This design was run with modified .lib files in place of the original ASAP7 PDK's. Gate delays, capacitances and power were changed (see the excerpt below), so these are not the results of the original ASAP7. The PDK's .lef, .gds and wire RC files are unchanged.

$ cat src/rtl/wadd_pkg.sv
// rtl/wadd_pkg.sv - shared constants and FSM type for the sequential wide adder
package wadd_pkg;

  localparam int WORD_W        = 64;
  localparam int MAX_WORDS_DEF = 4;

  localparam logic OP_ADD = 1'b0;
  localparam logic OP_SUB = 1'b1;

  typedef enum logic {
    ST_IDLE = 1'b0,
    ST_RUN  = 1'b1
  } state_t;

endpackage

$ cat src/rtl/cla64.sv
// rtl/cla64.sv - 64-bit carry-lookahead adder, 4-bit lookahead groups chained by group generate/propagate
module cla64 (
  input  logic [63:0] i_a,
  input  logic [63:0] i_b,
  input  logic        i_cin,
  output logic [63:0] o_sum,
  output logic        o_cout
);

  logic [63:0] w_g;
  logic [63:0] w_p;
  logic [64:0] w_c;
  logic        w_gg;
  logic        w_gp;

  assign w_g = i_a & i_b;
  assign w_p = i_a ^ i_b;

  always_comb begin
    w_c    = '0;
    w_gg   = 1'b0;
    w_gp   = 1'b0;
    w_c[0] = i_cin;
    for (int k = 0; k < 16; k++) begin
      w_c[4*k+1] = w_g[4*k] | (w_p[4*k] & w_c[4*k]);
      w_c[4*k+2] = w_g[4*k+1] | (w_p[4*k+1] & w_g[4*k])
                 | (w_p[4*k+1] & w_p[4*k] & w_c[4*k]);
      w_c[4*k+3] = w_g[4*k+2] | (w_p[4*k+2] & w_g[4*k+1])
                 | (w_p[4*k+2] & w_p[4*k+1] & w_g[4*k])
                 | (w_p[4*k+2] & w_p[4*k+1] & w_p[4*k] & w_c[4*k]);
      w_gg = w_g[4*k+3] | (w_p[4*k+3] & w_g[4*k+2])
           | (w_p[4*k+3] & w_p[4*k+2] & w_g[4*k+1])
           | (w_p[4*k+3] & w_p[4*k+2] & w_p[4*k+1] & w_g[4*k]);
      w_gp = &w_p[4*k +: 4];
      w_c[4*k+4] = w_gg | (w_gp & w_c[4*k]);
    end
  end

  assign o_sum  = w_p ^ w_c[63:0];
  assign o_cout = w_c[64];

endmodule

$ cat src/rtl/wide_add_seq.sv
// rtl/wide_add_seq.sv - word-serial multi-word add/subtract, LS word first, one-cycle latency
module wide_add_seq
  import wadd_pkg::*;
#(
  parameter int MAX_WORDS = MAX_WORDS_DEF
) (
  input  logic              clk,
  input  logic              rst_n,
  input  logic              in_valid,
  output logic              in_ready,
  input  logic [WORD_W-1:0] in_a,
  input  logic [WORD_W-1:0] in_b,
  input  logic              in_op,
  input  logic              in_last,
  output logic              out_valid,
  input  logic              out_ready,
  output logic [WORD_W-1:0] out_sum,
  output logic              out_last,
  output logic              out_carry,
  output logic              out_ovf,
  output logic              out_zero,
  output logic              out_len_err
);

  localparam int CNT_W = (MAX_WORDS > 1) ? $clog2(MAX_WORDS) : 1;

  state_t            r_state;
  state_t            w_state_nxt;
  logic [CNT_W-1:0]  r_cnt;
  logic              r_carry;
  logic              r_op;
  logic              r_zero_acc;

  logic              w_accept;
  logic              w_first;
  logic              w_op;
  logic              w_cin;
  logic              w_end;
  logic [WORD_W-1:0] w_b;
  logic [WORD_W-1:0] w_sum;
  logic              w_cout;
  logic              w_c63;
  logic              w_zero_all;

  assign in_ready = !out_valid | out_ready;
  assign w_accept = in_valid & in_ready;

  always_comb begin
    w_state_nxt = r_state;
    w_first     = (r_state == ST_IDLE);
    w_op        = w_first ? in_op : r_op;
    w_cin       = w_first ? in_op : r_carry;
    w_end       = in_last | (r_cnt == CNT_W'(MAX_WORDS - 1));
    if (w_accept) begin
      w_state_nxt = w_end ? ST_IDLE : ST_RUN;
    end
  end

  always_ff @(posedge clk or negedge rst_n) begin
    if (!rst_n) begin
      r_state <= ST_IDLE;
    end else begin
      r_state <= w_state_nxt;
    end
  end

  assign w_b = (w_op == OP_SUB) ? ~in_b : in_b;

  cla64 u_cla64 (
    .i_a    (in_a),
    .i_b    (w_b),
    .i_cin  (w_cin),
    .o_sum  (w_sum),
    .o_cout (w_cout)
  );

  // Carry into the top bit is recovered from the top-bit sum and operands.
  assign w_c63      = w_sum[WORD_W-1] ^ in_a[WORD_W-1] ^ w_b[WORD_W-1];
  assign w_zero_all = (w_first ? 1'b1 : r_zero_acc) & (w_sum == '0);

  always_ff @(posedge clk or negedge rst_n) begin
    if (!rst_n) begin
      r_cnt      <= '0;
      r_carry    <= 1'b0;
      r_op       <= OP_ADD;
      r_zero_acc <= 1'b1;
    end else if (w_accept) begin
      r_op <= w_op;
      if (w_end) begin
        r_cnt      <= '0;
        r_carry    <= 1'b0;
        r_zero_acc <= 1'b1;
      end else begin
        r_cnt      <= r_cnt + CNT_W'(1);
        r_carry    <= w_cout;
        r_zero_acc <= w_zero_all;
      end
    end
  end

  always_ff @(posedge clk or negedge rst_n) begin
    if (!rst_n) begin
      out_valid   <= 1'b0;
      out_sum     <= '0;
      out_last    <= 1'b0;
      out_carry   <= 1'b0;
      out_ovf     <= 1'b0;
      out_zero    <= 1'b0;
      out_len_err <= 1'b0;
    end else if (in_ready) begin
      out_valid <= in_valid;
      if (in_valid) begin
        out_sum     <= w_sum;
        out_last    <= w_end;
        out_carry   <= w_cout;
        out_ovf     <= w_c63 ^ w_cout;
        out_zero    <= w_zero_all;
        out_len_err <= w_end & ~in_last;
      end
    end
  end

endmodule

$ cat config.mk
export PLATFORM = asap7
export DESIGN_NAME = wide_add_seq
export DESIGN_NICKNAME = d
export VERILOG_FILES = /design/src/rtl/wadd_pkg.sv /design/src/rtl/cla64.sv /design/src/rtl/wide_add_seq.sv
export SDC_FILE = /design/constraint.sdc
export NUM_CORES = 1
export LEC_CHECK = 0
export BUFFER_PORTS_ARGS = -buffer_cell BUFx2_ASAP7_75t_R
export CAP_MARGIN = 20
export CELL_PAD_IN_SITES_DETAIL_PLACEMENT = 0
export CELL_PAD_IN_SITES_GLOBAL_PLACEMENT = 1
export CORE_MARGIN = 1.2
export CORE_UTILIZATION = 45
export CORNER = TC
export DETAILED_ROUTE_END_ITERATION = 10
export GPL_TIMING_DRIVEN = 1
export PLACE_DENSITY = 0.89
export SETUP_SLACK_MARGIN = 50.0
export SLEW_MARGIN = 15
export SYNTH_ARGS = -nofsm -noshare
export SYNTH_HDL_FRONTEND = slang
export SYNTH_SLANG_ARGS = --single-unit
export TC_NLDM_LIB_FILES = /design/modified/asap7sc7p5t_AO_RVT_TT_nldm_211120.lib /design/modified/asap7sc7p5t_INVBUF_RVT_TT_nldm_220122.lib /design/modified/asap7sc7p5t_OA_RVT_TT_nldm_211120.lib /design/modified/asap7sc7p5t_SIMPLE_RVT_TT_nldm_211120.lib /design/modified/asap7sc7p5t_SEQ_RVT_TT_nldm_220123.lib
$ cat constraint.sdc
# times in ps, capacitances in fF
create_clock -name clk -period 1850 [get_ports clk]
set_input_delay 185 -clock clk [delete_from_list [all_inputs] [get_ports clk]]
set_output_delay 185 -clock clk [all_outputs]
set_load 1 [all_outputs]
$ cat asap7_excerpts/config.mk
# Excerpt of asap7/config.mk
# A value set with ?= is a default, which the design's own settings replace.
export DONT_USE_CELLS          = *x1p*_ASAP7* *xp*_ASAP7*
export DONT_USE_CELLS          += SDF* ICG*
export IO_PLACER_H             ?= M4
export IO_PLACER_V             ?= M5
export PLACE_DENSITY ?= 0.60
export MIN_ROUTING_LAYER       ?= M2
export MIN_CLK_ROUTING_LAYER   ?= M4
export MAX_ROUTING_LAYER       ?= M7
$ cat asap7_excerpts/tech.lef
# Excerpt of asap7/lef/asap7_tech_1x_201209.lef
LAYER M2
  TYPE ROUTING ;
  DIRECTION HORIZONTAL ;
  WIDTH 0.018 ;
  PITCH 0.045 0.036 ;
END M2
LAYER M3
  TYPE ROUTING ;
  DIRECTION VERTICAL ;
  PITCH 0.036 ;
  WIDTH 0.018 ;
END M3
LAYER M4
  TYPE ROUTING ;
  DIRECTION HORIZONTAL ;
  PITCH 0.048 ;
  WIDTH 0.024 ;
END M4
LAYER M5
  TYPE ROUTING ;
  DIRECTION VERTICAL ;
  PITCH 0.048 ;
  WIDTH 0.024 ;
END M5
LAYER M6
  TYPE ROUTING ;
  DIRECTION HORIZONTAL ;
  PITCH 0.064 ;
  WIDTH 0.032 ;
END M6
LAYER M7
  TYPE ROUTING ;
  DIRECTION VERTICAL ;
  PITCH 0.064 ;
  WIDTH 0.032 ;
  TYPE ROUTING ;
  DIRECTION VERTICAL ;
END M7
# Excerpt of asap7/lef/asap7sc7p5t_28_R_1x_220121a.lef
SITE asap7sc7p5t
  CLASS CORE ;
  SIZE 0.054 BY 0.270 ;
END asap7sc7p5t
$ cat asap7_excerpts/setRC.tcl
# Excerpt of asap7/setRC.tcl
# kohm/um and fF/um, for estimates until the routed wires are extracted.
set_layer_rc -layer M2 -resistance 4.62311E-02 -capacitance 1.84542E-01
set_layer_rc -layer M3 -resistance 3.63251E-02 -capacitance 1.53955E-01
set_layer_rc -layer M4 -resistance 2.03083E-02 -capacitance 1.89434E-01
set_layer_rc -layer M5 -resistance 1.93005E-02 -capacitance 1.71593E-01
set_layer_rc -layer M6 -resistance 1.18619E-02 -capacitance 1.76146E-01
set_layer_rc -layer M7 -resistance 1.25311E-02 -capacitance 1.47030E-01
set_wire_rc -signal -resistance 3.23151E-02 -capacitance 1.73323E-01
set_wire_rc -clock -resistance 5.13971E-02 -capacitance 1.44549E-01
$ cat asap7_excerpts/modified/cells.lib
/* modified .lib: these are not the original PDK's values */
/* An excerpt, not the whole library; the values are the modified ones that the flow read. Cells:
   for some kinds of gate, the type with the most total area after synthesis of the first run. It
   also covers part of the worst setup path after synthesis of the first run. Some of that path's
   arcs have their delay table, with only the index points near the path's slews and loads. Of an
   arc's conditions, only those that set its delay on the path are kept. Further tables are
   examples, with their first few index points only. Units and nominal conditions, the same in each
   file, are given once. Other cells, attributes and tables are omitted. */
/* /design/modified/asap7sc7p5t_AO_RVT_TT_nldm_211120.lib (modified) */
library (asap7sc7p5t_AO_RVT_TT_nldm_211120) {
  delay_model : table_lookup;
  capacitive_load_unit (1,ff);
  leakage_power_unit : "1pW";
  time_unit : "1ps";
  voltage_unit : "1V";
  nom_voltage : 0.7;
  lu_table_template (delay_template_7x7_x1) {
    variable_1 : input_net_transition;
    variable_2 : total_output_net_capacitance;
  }
  power_lut_template (power_template_7x7_x1) {
    variable_1 : input_transition_time;
    variable_2 : total_output_net_capacitance;
  }
  cell (AO21x1_ASAP7_75t_R) {
    area : 0.08748;
    leakage_power () {
      value : 110.413;
    }
    pin (Y) {
      direction : output;
      function : "(A1 * A2) + (B)";
      internal_power () {
        related_pin : "B";
        when : "(!A1 * !A2)";
        rise_power (power_template_7x7_x1) {
          index_1 ("5, 10, 20");
          index_2 ("0.72, 1.44, 2.88");
          values ( \
            "0.105115, 0.109331, 0.112783", \
            "0.100788, 0.104766, 0.108345", \
            "0.0965494, 0.0999021, 0.104418" \
          );
        }
      }
    }
    pin (A1) {
      direction : input;
      capacitance : 0.822917;
    }
    pin (A2) {
      direction : input;
      capacitance : 0.84363;
    }
    pin (B) {
      direction : input;
      capacitance : 0.844691;
    }
  }
  cell (AO221x1_ASAP7_75t_R) {
    area : 0.1458;
    pin (Y) {
      direction : output;
      function : "(A1 * A2) + (B1 * B2) + (C)";
      timing () {
        related_pin : "A2";
        timing_sense : positive_unate;
        timing_type : combinational;
        when : "(A1 * B1 * !B2 * !C)";
        cell_fall (delay_template_7x7_x1) {
          index_1 ("20, 40");
          index_2 ("0.72, 1.44");
          values ( \
            "47.4624, 52.6444", \
            "53.0558, 58.2558" \
          );
        }
      }
    }
    pin (A1) {
      direction : input;
      capacitance : 0.698427;
    }
    pin (A2) {
      direction : input;
      capacitance : 0.647657;
    }
    pin (B1) {
      direction : input;
      capacitance : 0.766397;
    }
    pin (B2) {
      direction : input;
      capacitance : 0.717732;
    }
    pin (C) {
      direction : input;
      capacitance : 0.712854;
    }
  }
}
/* /design/modified/asap7sc7p5t_INVBUF_RVT_TT_nldm_220122.lib (modified) */
library (asap7sc7p5t_INVBUF_RVT_TT_nldm_211120) {
  lu_table_template (delay_template_7x7_x1) {
    variable_1 : input_net_transition;
    variable_2 : total_output_net_capacitance;
  }
  cell (BUFx2_ASAP7_75t_R) {
    area : 0.0729;
    leakage_power () {
      value : 192.361;
    }
    pin (Y) {
      direction : output;
      function : "A";
      timing () {
        related_pin : "A";
        timing_sense : positive_unate;
        timing_type : combinational;
        cell_rise (delay_template_7x7_x1) {
          index_1 ("40, 80, 160");
          index_2 ("2.88, 5.76, 11.52");
          values ( \
            "40.9728, 49.0022, 64.2535", \
            "50.8042, 58.8918, 74.2251", \
            "63.9801, 72.2002, 87.5699" \
          );
        }
      }
    }
    pin (A) {
      direction : input;
      capacitance : 0.726619;
    }
  }
  cell (INVx1_ASAP7_75t_R) {
    area : 0.04374;
    leakage_power () {
      value : 83.3888;
    }
    pin (Y) {
      direction : output;
      function : "!A";
      timing () {
        related_pin : "A";
        timing_sense : negative_unate;
        timing_type : combinational;
        cell_fall (delay_template_7x7_x1) {
          index_1 ("5, 10, 20");
          index_2 ("0.72, 1.44, 2.88");
          values ( \
            "8.82761, 12.3424, 19.2248", \
            "11.3381, 14.9346, 21.8101", \
            "14.856, 19.6602, 27.0505" \
          );
        }
      }
    }
    pin (A) {
      direction : input;
      capacitance : 0.898896;
    }
  }
}
/* /design/modified/asap7sc7p5t_OA_RVT_TT_nldm_211120.lib (modified) */
library (asap7sc7p5t_OA_RVT_TT_nldm_211120) {
  lu_table_template (delay_template_7x7_x1) {
    variable_1 : input_net_transition;
    variable_2 : total_output_net_capacitance;
  }
  cell (OA211x2_ASAP7_75t_R) {
    area : 0.11664;
    pin (Y) {
      direction : output;
      function : "(A1 * B * C) + (A2 * B * C)";
      timing () {
        related_pin : "C";
        timing_sense : positive_unate;
        timing_type : combinational;
        when : "(A1 * A2 * B)";
        cell_fall (delay_template_7x7_x1) {
          index_1 ("5, 10, 20");
          index_2 ("1.44, 2.88, 5.76");
          values ( \
            "35.1555, 39.0077, 45.1399", \
            "36.7155, 40.5901, 46.7082", \
            "39.9988, 43.8692, 49.9589" \
          );
        }
      }
    }
    pin (A1) {
      direction : input;
      capacitance : 0.722376;
    }
    pin (A2) {
      direction : input;
      capacitance : 0.765024;
    }
    pin (B) {
      direction : input;
      capacitance : 0.582842;
    }
    pin (C) {
      direction : input;
      capacitance : 0.598592;
    }
  }
  cell (OA21x2_ASAP7_75t_R) {
    area : 0.10206;
    leakage_power () {
      value : 152.927;
    }
    pin (Y) {
      direction : output;
      function : "(A1 * B) + (A2 * B)";
    }
    pin (A1) {
      direction : input;
      capacitance : 0.820932;
    }
    pin (A2) {
      direction : input;
      capacitance : 0.865639;
    }
    pin (B) {
      direction : input;
      capacitance : 0.847528;
    }
  }
}
/* /design/modified/asap7sc7p5t_SIMPLE_RVT_TT_nldm_211120.lib (modified) */
library (asap7sc7p5t_SIMPLE_RVT_TT_nldm_211120) {
  lu_table_template (delay_template_7x7_x1) {
    variable_1 : input_net_transition;
    variable_2 : total_output_net_capacitance;
  }
  power_lut_template (power_template_7x7_x1) {
    variable_1 : input_transition_time;
    variable_2 : total_output_net_capacitance;
  }
  cell (AND2x2_ASAP7_75t_R) {
    area : 0.08748;
    leakage_power () {
      value : 211.198;
    }
    pin (Y) {
      direction : output;
      function : "(A * B)";
    }
    pin (A) {
      direction : input;
      capacitance : 0.502659;
    }
    pin (B) {
      direction : input;
      capacitance : 0.547375;
    }
  }
  cell (AND3x1_ASAP7_75t_R) {
    area : 0.08748;
    pin (Y) {
      direction : output;
      function : "(A * B * C)";
      timing () {
        related_pin : "C";
        timing_sense : positive_unate;
        timing_type : combinational;
        cell_rise (delay_template_7x7_x1) {
          index_1 ("10, 20");
          index_2 ("0.72, 1.44, 2.88");
          values ( \
            "28.1699, 32.511, 40.0058", \
            "30.2015, 34.5312, 42.008" \
          );
        }
      }
    }
    pin (A) {
      direction : input;
      capacitance : 0.613345;
    }
    pin (B) {
      direction : input;
      capacitance : 0.575136;
    }
    pin (C) {
      direction : input;
      capacitance : 0.574382;
    }
  }
  cell (FAx1_ASAP7_75t_R) {
    area : 0.20412;
    leakage_power () {
      value : 235.53;
    }
    pin (CON) {
      direction : output;
      function : "(!A * !B) + (!A * !CI) + (!B * !CI)";
      timing () {
        related_pin : "A";
        timing_sense : negative_unate;
        timing_type : combinational;
        cell_rise (delay_template_7x7_x1) {
          index_1 ("5, 10, 20");
          index_2 ("0.72, 1.44");
          values ( \
            "22.9266, 29.652", \
            "24.8363, 31.6259", \
            "28.2534, 35.0346" \
          );
        }
      }
    }
    pin (SN) {
      direction : output;
      function : "(A * B * !CI) + (A * !B * CI) + (!A * B * CI) + (!A * !B * !CI)";
    }
    pin (A) {
      direction : input;
      capacitance : 2.5212;
    }
    pin (B) {
      direction : input;
      capacitance : 2.75546;
    }
    pin (CI) {
      direction : input;
      capacitance : 2.06235;
    }
  }
  cell (NAND2x1_ASAP7_75t_R) {
    area : 0.08748;
    leakage_power () {
      value : 79.3749;
    }
    pin (Y) {
      direction : output;
      function : "(!A) + (!B)";
    }
    pin (A) {
      direction : input;
      capacitance : 1.26743;
    }
    pin (B) {
      direction : input;
      capacitance : 1.26762;
    }
  }
  cell (NAND2x2_ASAP7_75t_R) {
    area : 0.1458;
    pin (Y) {
      direction : output;
      function : "(!A) + (!B)";
      timing () {
        related_pin : "B";
        timing_sense : negative_unate;
        timing_type : combinational;
        cell_rise (delay_template_7x7_x1) {
          index_1 ("20, 40, 80");
          index_2 ("1.44, 2.88, 5.76");
          values ( \
            "16.41, 20.6415, 27.8177", \
            "21.9421, 27.6286, 36.7002", \
            "29.8017, 37.6953, 49.9096" \
          );
        }
      }
    }
    pin (A) {
      direction : input;
      capacitance : 2.46022;
    }
    pin (B) {
      direction : input;
      capacitance : 2.61059;
    }
  }
  cell (NOR2x1_ASAP7_75t_R) {
    area : 0.08748;
    leakage_power () {
      value : 77.9597;
    }
    pin (Y) {
      direction : output;
      function : "(!A * !B)";
      timing () {
        related_pin : "A";
        timing_sense : negative_unate;
        timing_type : combinational;
        cell_rise (delay_template_7x7_x1) {
          index_1 ("5, 10");
          index_2 ("0.72, 1.44");
          values ( \
            "9.11622, 11.872", \
            "10.5931, 13.3707" \
          );
        }
      }
    }
    pin (A) {
      direction : input;
      capacitance : 1.48201;
    }
    pin (B) {
      direction : input;
      capacitance : 1.50543;
    }
  }
  cell (OR3x1_ASAP7_75t_R) {
    area : 0.08748;
    leakage_power () {
      value : 93.8472;
    }
    pin (Y) {
      direction : output;
      function : "(A) + (B) + (C)";
    }
    pin (A) {
      direction : input;
      capacitance : 0.828113;
    }
    pin (B) {
      direction : input;
      capacitance : 0.774287;
    }
    pin (C) {
      direction : input;
      capacitance : 0.774687;
    }
  }
  cell (OR5x2_ASAP7_75t_R) {
    area : 0.13122;
    pin (Y) {
      direction : output;
      function : "(A) + (B) + (C) + (D) + (E)";
      timing () {
        related_pin : "E";
        timing_sense : positive_unate;
        timing_type : combinational;
        cell_fall (delay_template_7x7_x1) {
          index_1 ("5, 10, 20, 40");
          index_2 ("2.88, 5.76");
          values ( \
            "68.1878, 77.3108", \
            "69.4783, 78.5964", \
            "71.6193, 80.7024", \
            "75.184, 84.2834" \
          );
        }
      }
    }
    pin (A) {
      direction : input;
      capacitance : 0.723947;
    }
    pin (B) {
      direction : input;
      capacitance : 0.657269;
    }
    pin (C) {
      direction : input;
      capacitance : 0.654688;
    }
    pin (D) {
      direction : input;
      capacitance : 0.656813;
    }
    pin (E) {
      direction : input;
      capacitance : 0.70867;
    }
  }
  cell (TIEHIx1_ASAP7_75t_R) {
    area : 0.04374;
    leakage_power () {
      value : 1.25387;
    }
    pin (H) {
      direction : output;
      function : "1";
    }
  }
  cell (XNOR2x2_ASAP7_75t_R) {
    area : 0.16038;
    leakage_power () {
      value : 328.786;
    }
    pin (Y) {
      direction : output;
      function : "(A * B) + (!A * !B)";
      timing () {
        related_pin : "B";
        timing_sense : negative_unate;
        timing_type : combinational;
        when : "!A";
        cell_rise (delay_template_7x7_x1) {
          index_1 ("5, 10, 20, 40");
          index_2 ("1.44, 2.88");
          values ( \
            "32.713, 36.5439", \
            "34.4954, 38.3006", \
            "37.9578, 41.7918", \
            "43.696, 47.5266" \
          );
        }
      }
      internal_power () {
        related_pin : "B";
        when : "!A";
        rise_power (power_template_7x7_x1) {
          index_1 ("5, 10, 20");
          index_2 ("1.44, 2.88, 5.76");
          values ( \
            "0.337887, 0.343295, 0.348609", \
            "0.335155, 0.340339, 0.345459", \
            "0.331132, 0.336316, 0.341727" \
          );
        }
      }
    }
    pin (A) {
      direction : input;
      capacitance : 1.06019;
    }
    pin (B) {
      direction : input;
      capacitance : 1.02498;
    }
  }
}
/* /design/modified/asap7sc7p5t_SEQ_RVT_TT_nldm_220123.lib (modified) */
library (asap7sc7p5t_SEQ_RVT_TT_nldm_220123) {
  lu_table_template (delay_template_7x7) {
    variable_1 : input_net_transition;
    variable_2 : total_output_net_capacitance;
  }
  power_lut_template (passive_power_template_7x1) {
    variable_1 : input_transition_time;
  }
  cell (DFFASRHQNx1_ASAP7_75t_R) {
    area : 0.37908;
    leakage_power () {
      value : 395.32;
    }
    pin (QN) {
      direction : output;
      function : "IQN";
      timing () {
        related_pin : "CLK";
        timing_sense : non_unate;
        timing_type : rising_edge;
        cell_rise (delay_template_7x7) {
          index_1 ("5, 10, 20");
          index_2 ("0.72, 1.44");
          values ( \
            "50.2603, 55.3431", \
            "51.9505, 57.0317", \
            "55.2388, 60.3369" \
          );
        }
      }
    }
    pin (CLK) {
      direction : input;
      capacitance : 0.495302;
      internal_power () {
        when : "(!D * !RESETN * !SETN * !QN)";
        rise_power (passive_power_template_7x1) {
          index_1 ("5, 10, 20");
          values ( \
            "0.205601, 0.203363, 0.199606" \
          );
        }
      }
    }
    pin (D) {
      direction : input;
      capacitance : 0.600997;
    }
    pin (RESETN) {
      direction : input;
      capacitance : 0.791575;
    }
    pin (SETN) {
      direction : input;
      capacitance : 1.15501;
    }
    ff (IQN,IQNN) {
      clear : "!SETN";
      clocked_on : "CLK";
      next_state : "!D";
      preset : "!RESETN";
    }
  }
}
(results with the modified .lib)
Word level (Yosys, flattened, before mapping)

Index checks and enable logic that the tools add are counted.

Add/sub/neg operators: 1
$mul: 0
Div/mod/pow operators: 0
$lt $le $gt $ge: 0
Equal/unequal tests: 1
Shift operators: 0
Multiplexer cells: 8
Bitwise logic cells: 413
Reductions and logical operators: 19

Operator list:

| cell                                        | number |
|---|---|
| bitwise AND 1 bit                           | 243 |
| bitwise OR 1 bit                            | 162 |
| bitwise XOR 64 bit                          | 2 |
| bitwise AND 64 bit                          | 1 |
| logical NOT 64 bit                          | 1 |
| two-way mux 64 bit                          | 1 |
| NOT 64 bit                                  | 1 |
| AND reduction 4 bit                         | 16 |
| two-way mux 1 bit                           | 6 |
| bitwise XOR 1 bit                           | 3 |
| adder 2 x 1 -> 2 bit, second input constant | 1 |
| == test 2 bit, second input constant        | 1 |
| two-way mux 2 bit                           | 1 |
| AND reduction 2 bit                         | 1 |
| logical NOT 1 bit                           | 1 |
| NOT 1 bit                                   | 1 |

Flip-flop bits (word level): 76
Latch bits: 0
Memory bits (writable): 0
ROM bits: 0
Input bits: 134
Output and inout bits: 71
Word-level logic and storage cells: 454
Memories kept: 0

Logic depth before layout (Yosys ltp)

Gate-level depths: netlist of the first run.

Depth after elaboration: 42
Gate-level depth with buffers: 30
Mapped depth without buffers: 26

Cells and area by module

A second synthesis of the first run with hierarchy kept.

Cells, all modules: 756
Area, all modules: 102.147 µm²

By module, submodules not included:

| module       | times used | cells an instance | area each (µm²) | seq. area each (µm²) |
|---|---|---|---|---|
| wide_add_seq | 1          | 424               | 61.338          | 28.810 |
| cla64        | 1          | 332               | 40.809          | 0.000 |

Worst setup path after synthesis of the first run

No wires, ideal clock.

Path kind: input port to flip-flop
Start point: input in_op
End point: register r_zero_acc
Setup time: 26.7 ps
Arrival: 1445.8 ps
Required time: 1823.3 ps
Slack: 377.6 ps
Cell stages on the path: 29
Path buffers: 4
Cells stage by stage: NAND2x1 BUFx3 AND2x4 BUFx3 BUFx2 XNOR2x2 AO22x1 AO221x1 OA211x2 AO22x1 AO21x1 AO21x2 AO21x2 AO21x1 BUFx6f AO21x2 FAx1 XNOR2x2 XNOR2x2 AND3x1 INVx1 AO21x1 OR5x1 OR5x1 OR5x1 OR5x1 OR4x1 OR5x2 NAND2x2

Word-level cells in the longest chain between the ends: 42
Elaborated cells between the ends (all ways): 414
Those cells by class: mux: 4; bitwise: 394; reduce/logical: 16

RTL lines:

| element                                                  | line                                  | source |
|---|---|---|
| start, declared                                          | wide_add_seq.sv:13                    | `input logic in_op,` |
| two-way mux 1 bit                                        | wide_add_seq.sv:51                    | `w_op = w_first ? in_op : r_op;` |
| two-way mux 64 bit                                       | wide_add_seq.sv:67                    | `assign w_b = (w_op == OP_SUB) ? ~in_b : in_b;` |
| bitwise XOR 64 bit or bitwise AND 64 bit (tied branches) | cla64.sv:17, cla64.sv:16              |  |
| bitwise AND 1 bit (on tied branches)                     | cla64.sv:31, cla64.sv:32, cla64.sv:33 |  |
| bitwise OR 1 bit (tied with other cells)                 | cla64.sv:31                           | `w_gg = w_g[4*k+3] \| (w_p[4*k+3] & w_g[4*k+2])` |
| bitwise OR 1 bit or bitwise AND 1 bit (tied branches)    | cla64.sv:32, cla64.sv:33              |  |
| bitwise OR 1 bit                                         | cla64.sv:33                           | `\| (w_p[4*k+3] & w_p[4*k+2] & w_p[4*k+1] & w_g[4*k]);` |
| bitwise OR 1 bit                                         | cla64.sv:35                           | `w_c[4*k+4] = w_gg \| (w_gp & w_c[4*k]);` |
| [26 not listed]                                          | -                                     |  |
| bitwise AND 1 bit                                        | cla64.sv:35                           |  |
| bitwise OR 1 bit                                         | cla64.sv:35                           |  |
| bitwise AND 1 bit (on tied branches)                     | cla64.sv:25, cla64.sv:27, cla64.sv:30 |  |
| bitwise OR 1 bit (on tied branches)                      | cla64.sv:25, cla64.sv:27, cla64.sv:30 |  |
| bitwise XOR 64 bit *                                     | cla64.sv:39                           | `assign o_sum = w_p ^ w_c[63:0];` |
| logical NOT 64 bit *                                     | wide_add_seq.sv:79                    | `assign w_zero_all = (w_first ? 1'b1 : r_zero_acc) & (w_sum == '0);` |
| bitwise AND 1 bit *                                      | wide_add_seq.sv:79                    |  |
| two-way mux 1 bit *                                      | wide_add_seq.sv:89                    | `if (w_end) begin` |
| end signal, assigned                                     | wide_add_seq.sv:96                    | `r_zero_acc <= w_zero_all;` |
| end, declared                                            | wide_add_seq.sv:32                    | `logic r_zero_acc;` |

Mark *: on every way between the ends. The rest lies on a longest branch, timed or not.
A chain may end at the register's enable or synchronous reset.

Worst setup path in the final report of the first run

Start point: register r_state
End point: register r_zero_acc

Word-level cells in the longest chain between the ends: 42
Elaborated cells between the ends (all ways): 415
Those cells by class: mux: 5; bitwise: 394; reduce/logical: 16

RTL lines:

| element                                                  | line                                  | source |
|---|---|---|
| start, declared                                          | wide_add_seq.sv:27                    | `state_t r_state;` |
| start signal, assigned                                   | wide_add_seq.sv:63                    | `r_state <= w_state_nxt;` |
| two-way mux 1 bit                                        | wide_add_seq.sv:51                    |  |
| two-way mux 64 bit                                       | wide_add_seq.sv:67                    |  |
| bitwise XOR 64 bit or bitwise AND 64 bit (tied branches) | cla64.sv:17, cla64.sv:16              |  |
| bitwise AND 1 bit (on tied branches)                     | cla64.sv:31, cla64.sv:32, cla64.sv:33 |  |
| bitwise OR 1 bit (tied with other cells)                 | cla64.sv:31                           |  |
| bitwise OR 1 bit or bitwise AND 1 bit (tied branches)    | cla64.sv:32, cla64.sv:33              |  |
| bitwise OR 1 bit                                         | cla64.sv:33                           |  |
| bitwise OR 1 bit                                         | cla64.sv:35                           |  |
| [26 not listed]                                          | -                                     |  |
| bitwise AND 1 bit                                        | cla64.sv:35                           |  |
| bitwise OR 1 bit                                         | cla64.sv:35                           |  |
| bitwise AND 1 bit (on tied branches)                     | cla64.sv:25, cla64.sv:27, cla64.sv:30 |  |
| bitwise OR 1 bit (on tied branches)                      | cla64.sv:25, cla64.sv:27, cla64.sv:30 |  |
| bitwise XOR 64 bit                                       | cla64.sv:39                           |  |
| logical NOT 64 bit                                       | wide_add_seq.sv:79                    |  |
| bitwise AND 1 bit *                                      | wide_add_seq.sv:79                    |  |
| two-way mux 1 bit *                                      | wide_add_seq.sv:89                    |  |

Marked as above.

Use of the excerpt's cells after synthesis of the first run

Cells by type:

| library cell     | number | area of all instances (µm²) |
|---|---|---|
| DFFASRHQNx1      | 76     | 28.810 |
| XNOR2x2          | 148    | 23.736 |
| AO21x1           | 130    | 11.372 |
| OA21x2           | 84     | 8.573 |
| INVx1            | 159    | 6.955 |
| OA211x2          | 50     | 5.832 |
| OR3x1            | 55     | 4.811 |
| FAx1             | 21     | 4.287 |
| AND2x2           | 48     | 4.199 |
| NAND2x1          | 39     | 3.412 |
| AND3x1           | 37     | 3.237 |
| AO221x1          | 22     | 3.208 |
| BUFx2            | 42     | 3.062 |
| NOR2x1           | 18     | 1.575 |
| NAND2x2          | 1      | 0.146 |
| OR5x2            | 1      | 0.131 |
| TIEHIx1          | 1      | 0.044 |
| other types (28) | 151    | 19.216 |
| total            | 1083   | 132.605 |

Worst setup path after synthesis of the first run, arc by arc

No wires, ideal clock.

Path kind: input port to flip-flop
Arrival at the input port: 185.0 ps

Arcs:

| library cell   | timing arc | transitions | input slew (ps) | fanout | output load (fF) | arc delay (ps) |
|---|---|---|---|---|---|---|
| NAND2x1        | B->Y       | fall->rise  | 0.0             | 2      | 1.68             | 13.1 |
| BUFx3          | A->Y       | rise->rise  | 40.1            | 10     | 8.60             | 47.8 |
| AND2x4         | A->Y       | rise->rise  | 39.2            | 8      | 6.98             | 36.1 |
| BUFx3          | A->Y       | rise->rise  | 24.2            | 10     | 10.37            | 45.4 |
| BUFx2          | A->Y       | rise->rise  | 45.4            | 10     | 9.14             | 59.3 |
| XNOR2x2        | B->Y       | rise->fall  | 58.0            | 2      | 1.49             | 52.0 |
| AO22x1         | B1->Y      | fall->fall  | 14.6            | 4      | 3.13             | 53.9 |
| AO221x1        | A2->Y      | fall->fall  | 38.6            | 1      | 0.59             | 51.7 |
| OA211x2        | C->Y       | fall->fall  | 16.6            | 2      | 1.45             | 38.9 |
| AO22x1         | A2->Y      | fall->fall  | 14.8            | 1      | 0.84             | 39.9 |
| AO21x1         | B->Y       | fall->fall  | 17.5            | 2      | 1.57             | 39.6 |
| AO21x2         | A2->Y      | fall->fall  | 22.1            | 3      | 3.12             | 46.9 |
| [5 not listed] | -          | -           | -               | -      | -                | - |
| XNOR2x2        | B->Y       | rise->fall  | 47.6            | 1      | 0.91             | 48.6 |
| XNOR2x2        | B->Y       | fall->rise  | 12.0            | 3      | 2.36             | 37.6 |
| AND3x1         | C->Y       | rise->rise  | 19.0            | 1      | 0.90             | 31.1 |
| INVx1          | A->Y       | rise->fall  | 18.0            | 1      | 0.81             | 14.7 |
| AO21x1         | A1->Y      | fall->fall  | 15.2            | 1      | 0.71             | 32.9 |
| OR5x1          | E->Y       | fall->fall  | 14.2            | 1      | 0.71             | 52.9 |
| OR5x1          | E->Y       | fall->fall  | 18.0            | 1      | 0.71             | 53.7 |
| OR5x1          | E->Y       | fall->fall  | 18.0            | 1      | 0.71             | 53.7 |
| OR5x1          | E->Y       | fall->fall  | 18.0            | 1      | 0.79             | 54.3 |
| OR4x1          | D->Y       | fall->fall  | 18.7            | 1      | 0.71             | 44.0 |
| OR5x2          | E->Y       | fall->fall  | 15.6            | 2      | 4.46             | 75.7 |
| NAND2x2        | B->Y       | fall->rise  | 35.2            | 1      | 0.60             | 17.5 |

Arrival: 1445.8 ps
Required time: 1823.3 ps
Slack: 377.6 ps

(results with the modified .lib)
==> results of run 1 <==
-- metrics by stage --
| step | hold WS, ps | utilization, % |
|---|---|---|
| after floorplan | 57.9 | - |
| after global placement | 59.6 | 52.1 |
| after detailed placement | 60.0 | 52.1 |
| after CTS | 58.2 | 52.8 |
| after global routing | 61.7 | 52.8 |
| final | 57.6 | 52.8 |
-- area by class of cell --
cell class | instances | area (um^2)
tie | 76 | 3.32
clock buffer | 14 | 1.87
clock inverter | 2 | 0.131
multi-input combinational | 799 | 93.1
sequential | 76 | 28.8
timing repair buffer | 215 | 15.9
fill | 1650 | 137
inverter | 159 | 6.95
tap | 126 | 3.67
-- logic make-up (layout without fill, tap and decap cells) --
family,count (synthesis),in the layout,share of synthesized area (%)
simple gates,248,248,17.0
fa+ha+maj,28,28,3.93
other cells,1,76,0.0330
compound gates,352,352,28.6
buf+inv,207,390,8.04
xor+xnor,171,171,20.7
flops,76,76,21.7
-- worst paths after layout --
| path | start | end | slack [ps] | depth (start not counted) |
|---|---|---|---|---|
| worst max register to register | r_state | r_zero_acc | 260 | 25 |
| worst min-delay path | out_len_err | out_len_err | 58 | 1 |
| min in group asynchronous | rst_n | out_sum[62] | 113 | 1 |
| max in group asynchronous | rst_n | r_zero_acc | 1525 | 2 |
| worst max-delay path | r_state | r_zero_acc | 260 | 25 |
| worst min register to register | out_len_err | out_len_err | 58 | 1 |
-- cells in the final DEF, fill, tap and decap left out, types with 23 or more instances in the layout --
master,instances
AND2x2,48
AND3x1,37
AO21x1,130
BUFx2,204
DFFASRHQNx1,76
INVx1,160
NAND2x1,39
OA211x2,50
OA21x2,84
OR2x2,24
OR3x1,55
TIEHIx1,76
XNOR2x2,148
XOR2x2,23
-- power breakdown --
part | leakage, uW | switching [uW] | internal, uW
logic | 0.106 | 150 | 118
registers | 0.0189 | 10.0 | 58.5
clock network | 0.00365 | 20.2 | 19.0
total | 0.129 | 180 | 196
-- critical path, stage by stage, from the launching register on --
cell and delay [ps]:
DFFASRHQNx1 91, NOR2x1 110, BUFx3 96, OR3x1 43
AO21x1 34, AO32x1 55, AO21x1 39, AO221x2 71
AO221x2 79, AO22x2 56, AO21x1 44, AO21x2 53
AO21x2 60, AO21x1 77, AO21x2 73, FAx1 91
AND5x1 62, AND5x1 51, INVx1 16, OR5x1 50
OR5x1 55, OR5x1 54, OR5x1 56, OR4x1 48
OR5x2 77, NAND2x2 19
-- per-layer routing --
layer | part of all wire (%) | wire, um | global-route usage (%) | vias to the layer above
M6 | 0 | 0 | 0 | 0
M4 | 11 | 375 | 2.86 | 131
M7 | 0 | 0 | 0 | -
M1 | - | - | - | 4099
M3 | 48 | 1660 | 21.5 | 763
M2 | 37 | 1300 | 24.7 | 6050
M5 | 4.4 | 155 | 3.22 | 0
==> flow_metrics.tcl, run 1 <==
set metrics [dict create \
    final_antenna_net_count 0 \
    synthArstFlopShare_pct 100 \
    tightest_slew_ps 252 \
    clock_path_buffers 2 \
    fin_worst_skew_ps 5.53 \
    final_max_slew_viol_count 0 \
    seq_area_frac_synth_pct 21.7 \
    cp.arrival_ps 1665 \
    cts.sinks 76 \
    relSlewSlack_pct 21.4 \
    dieArea_um2 383 \
    cts_tree "done" \
    firstDrtPassIters 4 \
    wl_per_cell_um 2.37 \
    post_cts_resized 0 \
    preCtsSetupSlack_ps 185 \
    postSynthAreaPerCell_um2 0.122 \
    rsz0062_at_grt "false" \
    placed_area_um2 152 \
    area_delta_synth_final_pct 16.0 \
    rows 63 \
    initial_core_util_pct 45.5 \
    io_pins 205 \
    num_vias 11000 \
    die_w_um 19.6 \
    max-cap-violations 0 \
    dp_cells 1451 \
    yosysTopAreaCellShare_pct 21.7 \
    grt_pass1_wl_mm 5.24 \
    cts_root_buf "BUFx4" \
    power.density_nw_per_um2 2450 \
    synth-seq-cells 76 \
    top_regs "out_sum x64, r_cnt x2" \
    min_period_ps 1590 \
    cts_buffers 9 \
    die_y_um 19.6 \
    finalPower_uw 376 \
    crit_path_start_kind "flop" \
    largest_reg_flops 64 \
    gp_congestion 0.582 \
    hpwl_mm 2.82 \
    final_nets 1491 \
    htree_levels 3 \
    routed_wl_mm 3.48 \
    finalCritPeriodShare_pct 86.0 \
    design_area_um2 154 \
    hold_path.class "flop to flop" \
    run_status "finished, final reports clean" \
    crit_type "flop to flop" \
    overflow 0 \
    yosysUniqueCellTypes 45 \
    vias_per_cell 7.53 \
    setup_viol_count_final 0 \
    yosys.area.top_type "DFFASRHQNx1" \
    fin_cells 1467 \
    hold_viol 0 \
    io_buffers 204 \
    layout_setup_ws_ps 260 \
    synth.most_common_cell "INVx1" \
    regMostFlops "out_sum" \
    ys.flop_type "DFFASRHQNx1" \
    fin_setup_tns_ps 0 \
    cp_data_required_time_ps 1925 \
    synth_warnings 1 \
    antennaDiodeCount 0 \
    drc_errors 0 \
    ir_worst_vdd_mv 0.755 \
    grt_usage_pct 10.7 \
    netlist_instances 1083 \
    hold_buffers 0 \
    clk_pin_slew_ps 35 \
    synth_common_cells "159 x INVx1, 148 x XNOR2x2, 130 x AO21x1" \
    path_max_fanout 25 \
    drt_iter0_drc 286 \
    cts_setup_buffers 0 \
    fmax_mhz 629 \
    core_um2 291 \
    syn_area_um2 133 \
    p_leak_uw 0.129 \
    first_global_vias 9898 \
    end_kind "flop" \
    drive_above_1_share_pct 47.7 \
    synth_top_cells_by_area "DFFASRHQNx1 22%, XNOR2x2 18%, AO21x1 8.6%" \
    clk_latency_ps 94 \
    grt_start_max_net_pins 50 \
]
No activity file was read; power rests on OpenSTA's default activity.
==> run 2, diff against run 1 <==
--- a/config.mk
+++ b/config.mk
@@ -5,7 +5,6 @@
 export SDC_FILE = /design/constraint.sdc
 export NUM_CORES = 1
 export LEC_CHECK = 0
-export BUFFER_PORTS_ARGS = -buffer_cell BUFx2_ASAP7_75t_R
 export CAP_MARGIN = 20
 export CELL_PAD_IN_SITES_DETAIL_PLACEMENT = 0
 export CELL_PAD_IN_SITES_GLOBAL_PLACEMENT = 1
@@ -13,8 +12,9 @@
 export CORE_UTILIZATION = 45
 export CORNER = TC
 export DETAILED_ROUTE_END_ITERATION = 10
+export DONT_BUFFER_PORTS = 1
 export GPL_TIMING_DRIVEN = 1
-export PLACE_DENSITY = 0.89
+export PLACE_DENSITY = 0.85
 export SETUP_SLACK_MARGIN = 50.0
 export SLEW_MARGIN = 15
 export SYNTH_ARGS = -nofsm -noshare
(results with the modified .lib)
==> run 2 against run 1 <==
  * First-iteration DRC count increased by 14%
  * Clock power shrank 13%
  * Worst hold slack lost 0.17 ps
  * Largest power group unchanged
  * Routed wire length is 0.69% higher
==> flow_metrics.tcl, run 2 (same netlist as run 1, synthesis figures left out) <==
set metrics [dict create \
    wl_per_cell_um 2.78 \
    tightest_slew_ps 233 \
    final_max_slew_viol_count 0 \
    crit_path_start_kind "flop" \
    fmax_mhz 630 \
    fillers 1528 \
    m3_usage_pct 20.7 \
    clk_latency_ps 97 \
    ff_latch_area_um2 28.8 \
    clock_path_buffers 2 \
    hold_buffers 0 \
    grtUsagem4_pct 4.84 \
    drive_above_1_share_pct 38.2 \
    ir_worst_vdd_mv 0.622 \
    relSlewSlack_pct 27.1 \
    drc_errors 0 \
    top_regs "out_sum x64, r_cnt x2" \
    use_m2_pct 23.2 \
    vias_per_cell 8.01 \
    antennaDiodeCount 0 \
    gp_congestion 0.558 \
    cts_buffers 9 \
    fin_worst_skew_ps 7.36 \
    layout_commonest_cell "INVx1" \
    power.density_nw_per_um2 2440 \
    die_y_um 19.6 \
    grt_pass1_wl_mm 5.13 \
    p_leak_uw 0.108 \
    firstDrtPassIters 4 \
    min_period_ps 1587 \
    io_buffers 0 \
    cp_data_required_time_ps 1927 \
    placed_area_um2 137 \
    grt_usage_pct 10.8 \
    area_delta_synth_final_pct 4.31 \
    cts_root_buf "BUFx4" \
    end_kind "flop" \
    hold_viol 0 \
    finalCritPeriodShare_pct 85.8 \
    htree_levels 3 \
    m2_length_mm 1.21 \
    final_antenna_net_count 0 \
    design_area_um2 138 \
    busiest_layer "M2" \
    cts_tree "done" \
    rows 63 \
    core_um2 291 \
    routed_wl_mm 3.51 \
    die_w_um 19.6 \
    path_max_fanout 46 \
    regMostFlops "out_sum" \
    first_global_vias 8964 \
    rsz0062_at_grt "false" \
    setup_viol_count_final 0 \
    max-cap-violations 0 \
    run_status "finished, final reports clean" \
    final_cell_mix "159 x INVx1, 148 x XNOR2x2, 130 x AO21x1" \
    hpwl_mm 2.81 \
    m3WireLength_mm 1.59 \
    fin_setup_tns_ps 0 \
    cts.sinks 76 \
    crit_type "flop to flop" \
    routed-wl-m4_um 475 \
    grt_start_max_net_pins 77 \
    num_vias 10100 \
    drt_iter0_drc 325 \
    dieArea_um2 383 \
    hold_path.class "primary input to asynchronous set/reset pin" \
    post_cts_resized 0 \
    largest_reg_flops 64 \
    final_nets 1285 \
    clk_pin_slew_ps 40 \
    io_pins 205 \
    overflow 0 \
    multi_input_area_um2 93.1 \
    cp.arrival_ps 1663 \
    cts_setup_buffers 0 \
    initial_core_util_pct 45.5 \
]
run 2: cell count changes in the layout (fill, tap and decap cells not counted):
cell / delta
INVx1: -1
INVx6: +1
BUFx6f: +1
BUFx16f: -2
BUFx2: -204
BUFx3: -4
INVx4: +2
BUFx4f: -1
INVx3: +2
run 2: layout make-up:
cell class	count	area share, %
clock buffer	10	0.748
clock inverter	6	0.379
inverter	159	5.03
multi-input combinational	799	67.3
sequential	76	20.8
tap	126	2.66
tie	76	2.40
timing repair buffer	9	0.654
run 2: final timing paths:
| kind | endpoint | startpoint | slack, ps | cells past startpoint |
|---|---|---|---|---|
| max | r_zero_acc | r_state | 263 | 24 |
| min | out_sum[49] | rst_n | 57 | 0 |
| max reg2reg | r_zero_acc | r_state | 263 | 24 |
| min reg2reg | out_len_err | out_len_err | 59 | 1 |
| max in group asynchronous | r_zero_acc | rst_n | 1717 | 0 |
| min in group clk | out_len_err | out_len_err | 59 | 1 |
run 2: critical path: stages (launching register included):
cell and delay (ps):
DFFASRHQNx1 94, NAND2x1 107, AND2x4 85, XNOR2x2 68, AO32x1 54, AO21x1 39, AO221x2 72, AO221x2 80
AO22x2 57, AO21x1 40, AO21x2 49, AO21x2 61, AO21x1 76, AO21x2 73, FAx1 88, AND5x1 61
AND5x1 51, INVx1 15, OR5x1 50, OR5x1 57, OR5x1 56, OR5x1 57, OR4x1 45, OR5x2 76
NAND2x2 18
run 2: report_power, final:
part / total (uW) / internal, uW / switching [uW]
registers: 68.5 / 58.5 / 10.0
logic: 235 / 99.8 / 135
clock network: 34.2 / 11.5 / 22.6
total: 338 / 170 / 168
run 2: metal layers:
| metal | vias to the layer above | part of all wire [%] |
|---|---|---|
| M1 | 3686 | - |
| M2 | 5511 | 35 |
| M3 | 756 | 45 |
| M4 | 146 | 14 |
| M5 | 0 | 6.6 |
| M6 | 0 | 0 |
| M7 | - | 0 |
run 2: stage by stage:
stage | utilization (%) | setup slack, ps | total power (uW) | cells | hold WS [ps]
after floorplan | - | 378 | 276 | 1158 | 57.9
after global placement | 47.0 | 222 | 304 | 1245 | 60.3
after detailed placement | 47.0 | 204 | 305 | 1245 | 60.6
after CTS | 47.5 | 269 | 339 | 1261 | 55.9
after global routing | 47.5 | 229 | 351 | 1261 | 49.8
final | 47.5 | 263 | 338 | 1261 | 57.5
==> run 3, diff against run 2 <==
--- a/config.mk
+++ b/config.mk
@@ -19,5 +19,7 @@
 export SLEW_MARGIN = 15
 export SYNTH_ARGS = -nofsm -noshare
 export SYNTH_HDL_FRONTEND = slang
+export SYNTH_HIERARCHICAL = 1
+export SYNTH_MINIMUM_KEEP_SIZE = 0
 export SYNTH_SLANG_ARGS = --single-unit
 export TC_NLDM_LIB_FILES = /design/modified/asap7sc7p5t_AO_RVT_TT_nldm_211120.lib /design/modified/asap7sc7p5t_INVBUF_RVT_TT_nldm_220122.lib /design/modified/asap7sc7p5t_OA_RVT_TT_nldm_211120.lib /design/modified/asap7sc7p5t_SIMPLE_RVT_TT_nldm_211120.lib /design/modified/asap7sc7p5t_SEQ_RVT_TT_nldm_220123.lib
(results with the modified .lib)
==> run 3 against run 2 <==
  * Core utilization up 1.1 points
  * Critical path depth down 1
  * Sequential cell count unchanged
  * Die area down 20%
  * Cell area down 22%
  * Synthesized cell count down 30%
  * Critical path type unchanged
  * Largest power group unchanged
==> flow_metrics.tcl, run 3 <==
set metrics [dict create \
    run_status "finished, final reports clean" \
    layout_commonest_cell "INVx1" \
    grt_start_max_net_pins 77 \
    synth_top_cells_by_area "DFFASRHQNx1 28%, XNOR2x2 15%, XOR2x2 12%" \
    cp_slowest_cell "DFFASRHQNx1" \
    dp_cells 916 \
    cp.arrival_ps 1448 \
    cts.sinks 76 \
    grt_pass1_wl_mm 3.35 \
    finalCritPeriodShare_pct 74.3 \
    final_util_pct 48.6 \
    fin_worst_skew_ps 6.15 \
    wl_per_cell_um 2.37 \
    io_pins 205 \
    grt_usage_pct 8.69 \
    p_clk_share_pct 9.7 \
    num_vias 6622 \
    synth_warnings 33 \
    hold_path.class "flop to flop" \
    drt_iter0_drc 94 \
    yosys.area.top_type "DFFASRHQNx1" \
    die_w_um 17.5 \
    fin_setup_tns_ps 0 \
    netlist_instances 756 \
    firstDrtPassIters 3 \
    top_regs "out_sum x64, r_cnt x2" \
    netSwitchingPower_uw 157 \
    crit_type "flop to flop" \
    area_delta_synth_final_pct 6.15 \
    drive_above_1_share_pct 39.8 \
    cts_root_buf "BUFx4" \
    post_cts_resized 0 \
    min_period_ps 1375 \
    tightest_slew_ps 209 \
    ff_latch_area_um2 28.8 \
    setup_viol_count_final 0 \
    fin_cells 932 \
    die_y_um 17.5 \
    cp_data_required_time_ps 1923 \
    core_um2 223 \
    io_buffers 0 \
    seq_area_frac_synth_pct 28.2 \
    clk_latency_ps 93 \
    antennaDiodeCount 0 \
    synth_common_cells "110 x INVx1, 96 x XNOR2x2, 93 x AO21x1" \
    final_max_slew_viol_count 0 \
    power.density_nw_per_um2 3080 \
    intPower_uw 177 \
    rsz0062_at_grt "false" \
    fmax_mhz 727 \
    max-cap-violations 0 \
    crit_path_start_kind "flop" \
    p_leak_uw 0.0880 \
    first_global_vias 6156 \
    preCtsSetupSlack_ps 418 \
    end_kind "flop" \
    relSlewSlack_pct 34.8 \
    postSynthAreaPerCell_um2 0.135 \
    yosysTopAreaCellShare_pct 28.2 \
    ir_worst_vdd_mv 0.810 \
    synthArstFlopShare_pct 100 \
    pwr-share-comb_pct 69.5 \
    multi_input_area_um2 66.2 \
    yosysUniqueCellTypes 33 \
    hold_buffers 0 \
    dieArea_um2 305 \
    drc_errors 0 \
    critPathTopFamily "compound AO/OA/AOI/OAI gates" \
    largest_reg_flops 64 \
    initial_core_util_pct 45.8 \
    hpwl_mm 1.77 \
    final_nets 968 \
    slowest_delay_ps 83 \
    clock_path_buffers 2 \
    rows 55 \
    finalPower_uw 334 \
    synth.most_common_cell "INVx1" \
    path_max_fanout 43 \
    syn_area_um2 102 \
    crit_top_cell "AO21x2" \
    ys.flop_type "DFFASRHQNx1" \
    cts_tree "done" \
    cts_setup_buffers 0 \
    clk_pin_slew_ps 34 \
    overflow 0 \
    layout_setup_ws_ps 475 \
    worst-path-buf-inv 2 \
    regMostFlops "out_sum" \
    vias_per_cell 7.11 \
    htree_levels 3 \
    path_cells "NAND2x1, OA21x2, BUFx6f, XNOR2x2, AND2x4, MAJx2, MAJx3, MAJx2, AO21x2, AO21x2, AO21x2, AO21x2, AO21x2, AO32x2, AO21x2, AO21x2, INVx1, FAx1, OR4x1, OR5x1, OR4x1, OR4x2, OAI21x1" \
    hold_viol 0 \
    p_sw_share_pct 47.0 \
    fillers 1152 \
    cts_buffers 9 \
    final_antenna_net_count 0 \
    routed_wl_mm 2.21 \
    seqPwrFrac_pct 20.9 \
    final_cell_mix "110 x INVx1, 96 x XNOR2x2, 93 x AO21x1" \
    gp_congestion 0.550 \
    synth-seq-cells 76 \
]
run 3: changes by cell type in the layout (fill, tap and decap cells not counted), sizes merged, moves of 24 or more:
| cell | delta |
|---|---|
| OR3 | -54 |
| XNOR2 | -50 |
| OA211 | -48 |
| XOR2 | +54 |
| INV | -52 |
| MAJ | +61 |
| OA21 | -76 |
| AO21 | -32 |
| AO221 | -24 |
| AND3 | +40 |
| NAND2 | -35 |
run 3: final timing paths:
check	cells after the start	slack, ps	endpoint	from
max	23	475	out_zero	r_state
min	1	60	out_zero	out_zero
max reg2reg	23	475	out_zero	r_state
min reg2reg	1	60	out_zero	out_zero
max in group asynchronous	0	1722	r_zero_acc	rst_n
min in group asynchronous	0	63	out_sum[55]	rst_n
run 3: power by group through the flow:
stage | clock (uW) | combinational, uW | sequential, uW
CTS | 32.8 | 234 | 69.7
detailed placement | 0 | 233 | 70.9
floorplan | 0 | 213 | 70.2
finish | 32.3 | 232 | 69.6
global placement | 0 | 233 | 70.8
global route | 34.5 | 244 | 70.7
run 3: final cells by class:
class / instances / area share [%]
Clock inverter: 2 / 0.121
Sequential cell: 76 / 26.6
Tie cell: 76 / 3.07
Multi-Input combinational cell: 539 / 61.1
Clock buffer: 14 / 1.30
Timing Repair Buffer: 4 / 0.430
Tap cell: 110 / 2.96
Inverter: 111 / 4.49
run 3: cell families after synthesis:
group | Yosys count | share of synthesized area [%]
buffers and inverters | 140 | 6.94
adders and majority gates | 85 | 12.1
xor gates and xnor gates | 175 | 27.5
and+or+nand+nor | 154 | 13.7
AOI/OAI and AO/OA | 125 | 11.4
other | 1 | 0.0428
DFF | 76 | 28.2
run 3: through the flow:
stage | cell area, um^2 | hold WS, ps
floorplan | 105 | 57.9
global placement | 107 | 61.8
detailed placement | 107 | 60.6
CTS | 108 | 59.0
global route | 108 | 53.6
finish | 108 | 60.1
run 3: routing by layer:
layer  share of wire, %  global-route usage (%)  routed length [um]  vias to the layer above
M7                    0                       0                   0                        -
M1                    -                       -                   -                     2472
M5                  7.8                    3.99                 172                        2
M3                   43                    15.9                 946                      389
M4                   12                    4.63                 272                      133
M2                   37                    18.5                 814                     3626
M6                    0                       0                   0                        0
